==> src/rtl/fuzz_stim_sequencer_if.sv <==
// Control/status and DUT-facing bus of the fuzz stimulus sequencer.
// The sequencer takes the slave modport; whoever drives runs takes master.
interface fuzz_stim_sequencer_if #(
  parameter int unsigned IN_W  = 139,
  parameter int unsigned OUT_W = 159
);
  logic             start;
  logic             abort;
  logic [31:0]      seed;
  logic [31:0]      num_cycles;
  logic [OUT_W-1:0] out_flat_i;
  logic [IN_W-1:0]  in_flat_o;
  logic             vec_valid;
  logic             busy;
  logic             done;
  logic [31:0]      vec_count;
  logic [31:0]      signature;

  modport master (
    output start, abort, seed, num_cycles, out_flat_i,
    input  in_flat_o, vec_valid, busy, done, vec_count, signature
  );

  modport slave (
    input  start, abort, seed, num_cycles, out_flat_i,
    output in_flat_o, vec_valid, busy, done, vec_count, signature
  );
endinterface

==> src/rtl/fuzz_stim_sequencer.sv <==
// LCG-driven stimulus sequencer: fills a vector word by word, applies it atomically and folds
// DUT responses into a 32-bit signature. Define FUZZ_SIG_MISR_EN for a Galois MISR fold.
module fuzz_stim_sequencer #(
  parameter int unsigned IN_W  = 139,
  parameter int unsigned OUT_W = 159,
  parameter logic [31:0] LCG_A = 32'h41C64E6D,
  parameter logic [31:0] LCG_C = 32'h3039
) (
  input  logic                        clk,
  input  logic                        rst_n,
  fuzz_stim_sequencer_if.slave        bus
);

  localparam int unsigned NW = (IN_W + 31) / 32;
  localparam int unsigned KW = (NW > 1) ? $clog2(NW) : 1;

  typedef enum logic [2:0] {StIdle, StFill, StApply, StDrain, StDone} state_e;

  state_e            r_state, w_state_nxt;
  logic [31:0]       r_rng, w_rng_nxt;
  logic [KW-1:0]     r_k, w_k_nxt;
  logic [IN_W-1:0]   r_shadow, w_shadow_nxt;
  logic [IN_W-1:0]   r_in_flat, w_in_flat_nxt;
  logic              r_vec_valid, w_vec_valid_nxt;
  logic [31:0]       r_vec_count, w_vec_count_nxt;
  logic [31:0]       r_num_cycles, w_num_cycles_nxt;
  logic [31:0]       r_signature, w_signature_nxt;

  logic [31:0]       w_rng_step;
  logic [31:0]       w_fold;
  logic [31:0]       w_sig_folded;
  logic [31:0]       w_cnt_inc;

  always_comb begin
    w_rng_step = r_rng * LCG_A + LCG_C;
    w_cnt_inc  = r_vec_count + 32'd1;
  end

  // XOR of all 32-bit chunks of the response; the top chunk is implicitly zero-padded.
  always_comb begin
    w_fold = '0;
    for (int i = 0; i < OUT_W; i++) begin
      w_fold[i % 32] = w_fold[i % 32] ^ bus.out_flat_i[i];
    end
  end

`ifdef FUZZ_SIG_MISR_EN
  always_comb begin
    w_sig_folded = ({r_signature[30:0], 1'b0} ^ (r_signature[31] ? 32'h04C11DB7 : 32'h0))
                   ^ w_fold;
  end
`else
  always_comb begin
    w_sig_folded = {r_signature[30:0], r_signature[31]} ^ w_fold;
  end
`endif

  always_comb begin
    w_state_nxt      = r_state;
    w_rng_nxt        = r_rng;
    w_k_nxt          = r_k;
    w_shadow_nxt     = r_shadow;
    w_in_flat_nxt    = r_in_flat;
    w_vec_valid_nxt  = 1'b0;
    w_vec_count_nxt  = r_vec_count;
    w_num_cycles_nxt = r_num_cycles;
    w_signature_nxt  = r_signature;

    if (bus.abort) begin
      w_state_nxt = StIdle;
    end else begin
      unique case (r_state)
        StIdle, StDone: begin
          if (bus.start) begin
            w_rng_nxt        = bus.seed;
            w_num_cycles_nxt = bus.num_cycles;
            w_vec_count_nxt  = '0;
            w_signature_nxt  = '0;
            w_k_nxt          = '0;
            w_state_nxt      = StFill;
          end
        end
        StFill: begin
          w_rng_nxt = w_rng_step;
          // Word k lands in shadow bits [32k+31:32k]; the last word is truncated to IN_W.
          for (int i = 0; i < IN_W; i++) begin
            if (r_k == KW'(i / 32)) begin
              w_shadow_nxt[i] = w_rng_step[i % 32];
            end
          end
          w_k_nxt = r_k + 1'b1;
          if (r_k == KW'(NW - 1)) begin
            w_state_nxt = StApply;
          end
        end
        StApply: begin
          w_in_flat_nxt   = r_shadow;
          w_vec_valid_nxt = 1'b1;
          w_vec_count_nxt = w_cnt_inc;
          // The response visible now belongs to the previous vector, if there was one.
          if (r_vec_count != 32'd0) begin
            w_signature_nxt = w_sig_folded;
          end
          if (w_cnt_inc == r_num_cycles + 32'd1) begin
            w_state_nxt = StDrain;
          end else begin
            w_k_nxt     = '0;
            w_state_nxt = StFill;
          end
        end
        StDrain: begin
          w_signature_nxt = w_sig_folded;
          w_state_nxt     = StDone;
        end
        default: w_state_nxt = StIdle;
      endcase
    end
  end

  always_ff @(posedge clk or negedge rst_n) begin
    if (!rst_n) begin
      r_state      <= StIdle;
      r_rng        <= '0;
      r_k          <= '0;
      r_shadow     <= '0;
      r_in_flat    <= '0;
      r_vec_valid  <= 1'b0;
      r_vec_count  <= '0;
      r_num_cycles <= '0;
      r_signature  <= '0;
    end else begin
      r_state      <= w_state_nxt;
      r_rng        <= w_rng_nxt;
      r_k          <= w_k_nxt;
      r_shadow     <= w_shadow_nxt;
      r_in_flat    <= w_in_flat_nxt;
      r_vec_valid  <= w_vec_valid_nxt;
      r_vec_count  <= w_vec_count_nxt;
      r_num_cycles <= w_num_cycles_nxt;
      r_signature  <= w_signature_nxt;
    end
  end

  assign bus.in_flat_o = r_in_flat;
  assign bus.vec_valid = r_vec_valid;
  assign bus.busy      = (r_state == StFill) || (r_state == StApply) || (r_state == StDrain);
  assign bus.done      = (r_state == StDone);
  assign bus.vec_count = r_vec_count;
  assign bus.signature = r_signature;

endmodule

==> src/flat_wrapper.sv <==
// flat-port wrapper written by rule: the top's interface ports become plain ports
module fuzz_stim_sequencer_flat 
#(
  parameter int unsigned IN_W  = 139,
  parameter int unsigned OUT_W = 159,
  parameter logic [31:0] LCG_A = 32'h41C64E6D,
  parameter logic [31:0] LCG_C = 32'h3039
)
  (clk, rst_n, bus_start, bus_abort, bus_seed, bus_num_cycles, bus_out_flat_i, bus_in_flat_o, bus_vec_valid, bus_busy, bus_done, bus_vec_count, bus_signature);
  fuzz_stim_sequencer_if #(.IN_W(IN_W), .OUT_W(OUT_W)) bus_i ();
  input  logic clk;
  input  logic rst_n;
  input wire logic [$bits(bus_i.start)-1:0] bus_start;
  input wire logic [$bits(bus_i.abort)-1:0] bus_abort;
  input wire logic [$bits(bus_i.seed)-1:0] bus_seed;
  input wire logic [$bits(bus_i.num_cycles)-1:0] bus_num_cycles;
  input wire logic [$bits(bus_i.out_flat_i)-1:0] bus_out_flat_i;
  output wire logic [$bits(bus_i.in_flat_o)-1:0] bus_in_flat_o;
  output wire logic [$bits(bus_i.vec_valid)-1:0] bus_vec_valid;
  output wire logic [$bits(bus_i.busy)-1:0] bus_busy;
  output wire logic [$bits(bus_i.done)-1:0] bus_done;
  output wire logic [$bits(bus_i.vec_count)-1:0] bus_vec_count;
  output wire logic [$bits(bus_i.signature)-1:0] bus_signature;
  assign bus_i.start = bus_start;
  assign bus_i.abort = bus_abort;
  assign bus_i.seed = bus_seed;
  assign bus_i.num_cycles = bus_num_cycles;
  assign bus_i.out_flat_i = bus_out_flat_i;
  assign bus_in_flat_o = bus_i.in_flat_o;
  assign bus_vec_valid = bus_i.vec_valid;
  assign bus_busy = bus_i.busy;
  assign bus_done = bus_i.done;
  assign bus_vec_count = bus_i.vec_count;
  assign bus_signature = bus_i.signature;
  fuzz_stim_sequencer #(.IN_W(IN_W), .OUT_W(OUT_W), .LCG_A(LCG_A), .LCG_C(LCG_C)) u_core (.clk(clk), .rst_n(rst_n), .bus(bus_i));
endmodule
==> config.mk <==
export PLATFORM = asap7
export DESIGN_NAME = fuzz_stim_sequencer_flat
export DESIGN_NICKNAME = d
export VERILOG_FILES = /design/src/rtl/fuzz_stim_sequencer_if.sv /design/src/rtl/fuzz_stim_sequencer.sv /design/src/flat_wrapper.sv
export SDC_FILE = /design/constraint.sdc
export NUM_CORES = 1
export LEC_CHECK = 0
export ABC_AREA = 0
export BUFFER_PORTS_ARGS = -buffer_cell BUFx4_ASAP7_75t_R
export CAP_MARGIN = 10
export CORE_MARGIN = 1.2
export CORE_UTILIZATION = 30
export CORNER = WC
export DETAILED_ROUTE_END_ITERATION = 7
export RECOVER_POWER = 50
export SLEW_MARGIN = 15
export SYNTH_ARGS = -nofsm -noshare
export SYNTH_HDL_FRONTEND = slang
export SYNTH_SLANG_ARGS = --single-unit
==> constraint.sdc <==
# times in ps, capacitances in fF
create_clock -name clk -period 2420 [get_ports clk]
set_input_delay 363 -clock clk [delete_from_list [all_inputs] [get_ports clk]]
set_output_delay 363 -clock clk [all_outputs]
set_load 5 [all_outputs]
==> out/qor.yml <==
cts_tree: "built"
r2r_setup_slack_ps: 821
setup_tns_ps: 0
synth_top_area_share_pct: 35.3
path_max_fanout: 15
maxCapViolations: 1
outcome: "finished, violations left"
rsz0062_at_grt: "false"
violations: "max-capacitance violations, max-slew violations"
synth_common_cells: "INVx1 (438), DFFASRHQNx1 (413), XNOR2x2 (403)"
fmaxAchievable_ghz: 0.625
track_usage_pct: 7.84
synth_seq_area_share_pct: 35.3
hold_class: "reg2reg"
required_ps: 2529
cts_setup_buffers: 0
fp.dieH_um: 40.9
ys_ff_latch: 413
holdBufCountCts: 0
synth_most_common_cell: "INVx1"
ys_async_sr_fraction_pct: 100
dp_hpwl_mm: 8.75
fillers: 6842
cts_resized: 0
grt_max_degree: 76
grt_pass1_vias: 26700
clkTransAtPathRegs_ps: 26
clock-skew-final_ps: 16.9
avgSynthCellArea_sq_um: 0.141
drc_errors: 0
start_util_pct: 30.3
min_path_cells: 1
crit_chain: "INVx1 > AND2x2 > NOR2x1 > FAx1 > FAx1 > INVx1 > FAx1 > XNOR2x2 > FAx1 > INVx1 > FAx1 > INVx1 > FAx1 > XOR2x2 > NAND2x1 > OR2x2 > AO21x1 > OA211x2 > OA21x2 > OA21x2 > OA21x2 > XNOR2x2 > OA21x2"
portBuffers: 432
clock_sinks: 413
path_buf_inv: 4
start_kind: "flop"
fin_crit_sh_pct: 66.1
r2r_cells: 23
numCtsBuffers: 26
tightest_slew_ps: 766
dieWidth_um: 40.9
grt_pass1_wl_mm: 16.3
cts_root_buf: "BUFx8"
min_period_ps: 1599
yosysTopAreaCell: "DFFASRHQNx1"
crit_type: "reg2reg"
arrival_ps: 1709
wire_per_inst_um: 2.60
ys_types: 41
critPathMaxStageDelay_ps: 190
drive_gt1_share_pct: 41.6
wirelength_mm: 11.1
nets: 4272
dr.pass1.iters: 4
synthTopCellsByArea: "DFFASRHQNx1 (35%), XNOR2x2 (15%), FAx1 (7.1%), OA21x2 (7.1%), NAND2x1 (5.3%)"
ios: 433
setup_viol: 0
synth_cells: 3147
ys.flop_type: "DFFASRHQNx1"
drtIter0Drc: 717
area_delta_synth_final_pct: 16.9
slew_headroom_pct: -139
vias: 29900
cp_num_cells: 23
worstSkewPairLatency_ps: 148
cp-end-kind: "flop"
cts_buffer_depth: 3
crit_path_frequent_cell: "FAx1"
dieArea_sq_um: 1670
cp_slowest_cell: "FAx1"
synthesis.area_sq_um: 444
maxSlewViolCount: 368
cts-htree-levels: 1
core.rowCount: 141
coreArea_sq_um: 1460
overflow: 0
globalplace.congestion: 0.598
post_drt_via_cell_ratio: 7.01
diodes: 0
yosysWarningCount: 1
finalHoldViolCount: 0
path_delay_family: "adder cells"
antenna_left: 0
-- stage by stage --
step	area, sq um	util [%]	worst slack (ps)	instances	hold slack, ps
after floorplan	462	-	923	3559	84.2
after global placement	506	34.6	839	4204	83.1
after detailed placement	506	34.6	820	4205	85.0
after CTS	518	35.4	810	4253	84.8
after global routing	518	35.5	735	4263	89.1
final	518	35.5	821	4263	83.8
-- registers in the layout (all words and copies together) (netlist names), 3 cells and up --
| name | cells |
|---|---|
| u_core.r_shadow | 139 |
| u_core.bus.signature | 32 |
| u_core.r_state | 3 |
| u_core.bus.in_flat_o | 139 |
| u_core.r_num_cycles | 32 |
| u_core.r_k | 3 |
| u_core.r_rng | 32 |
| u_core.bus.vec_count | 32 |
-- area by class of cell --
| type | instances | area (sq um) | area share (%) |
|---|---|---|---|
| Timing Repair Buffer | 488 | 48.4 | 9.34 |
| Clock buffer | 37 | 9.58 | 1.85 |
| Tap cell | 353 | 10.3 | 1.99 |
| Inverter | 438 | 19.2 | 3.70 |
| Sequential cell | 413 | 157 | 30.2 |
| Clock inverter | 11 | 2.07 | 0.399 |
| Multi-Input combinational cell | 2110 | 254 | 49.0 |
| Tie cell | 413 | 18.1 | 3.49 |
-- routing by layer --
| layer | track usage [%] | wire [um] |
|---|---|---|
| M2 | 18.9 | 4220 |
| M3 | 15.3 | 5220 |
| M4 | 2.95 | 1330 |
| M5 | 1.35 | 302 |
| M6 | 0 | 0 |
| M7 | 0 | 0 |
-- path summary, 6_finish.rpt --
check / from / to
setup / recovery: u_core.r_rng[9]$_DFFE_PN0P_ / u_core.r_shadow[28]$_DFFE_PN0P_
hold / removal: u_core.r_rng[7]$_DFFE_PN0P_ / u_core.r_rng[7]$_DFFE_PN0P_
setup reg to reg: u_core.r_rng[9]$_DFFE_PN0P_ / u_core.r_shadow[28]$_DFFE_PN0P_
hold reg to reg: u_core.r_rng[7]$_DFFE_PN0P_ / u_core.r_rng[7]$_DFFE_PN0P_
max in group asynchronous: rst_n / u_core.bus.signature[11]$_DFFE_PN0P_
min in group asynchronous: rst_n / u_core.r_shadow[86]$_DFFE_PN0P_
-- cell families after synthesis --
kind of cell | synth area share, %
buffers and inverters | 7.39
AO/OA/AOI/OAI | 16.1
other | 0.00986
XOR/XNOR | 18.0
flip-flops | 35.3
adder cells (fa/ha/maj) | 8.26
AND/OR/NAND/NOR | 15.0
-- placed cells by master (no fill, tap or decap), types with 21 or more instances in the layout --
master         n
AND3x1        35
TIEHIx1      413
AND2x2       141
XOR2x2        91
OR2x2         64
DFFASRHQNx1  413
OA21x2       310
BUFx16f       24
NAND2x1      267
AO21x1       132
NOR2x1       105
OAI21x1       79
BUFx2         55
BUFx4        430
AND4x1        21
MAJx2         38
FAx1         155
OR3x1         81
AOI21x1       86
INVx1        438
XNOR2x2      403
OA211x2       33
Power is not shown: default switching activity piles up to over one toggle a cycle in this logic, so the estimate is an artifact.
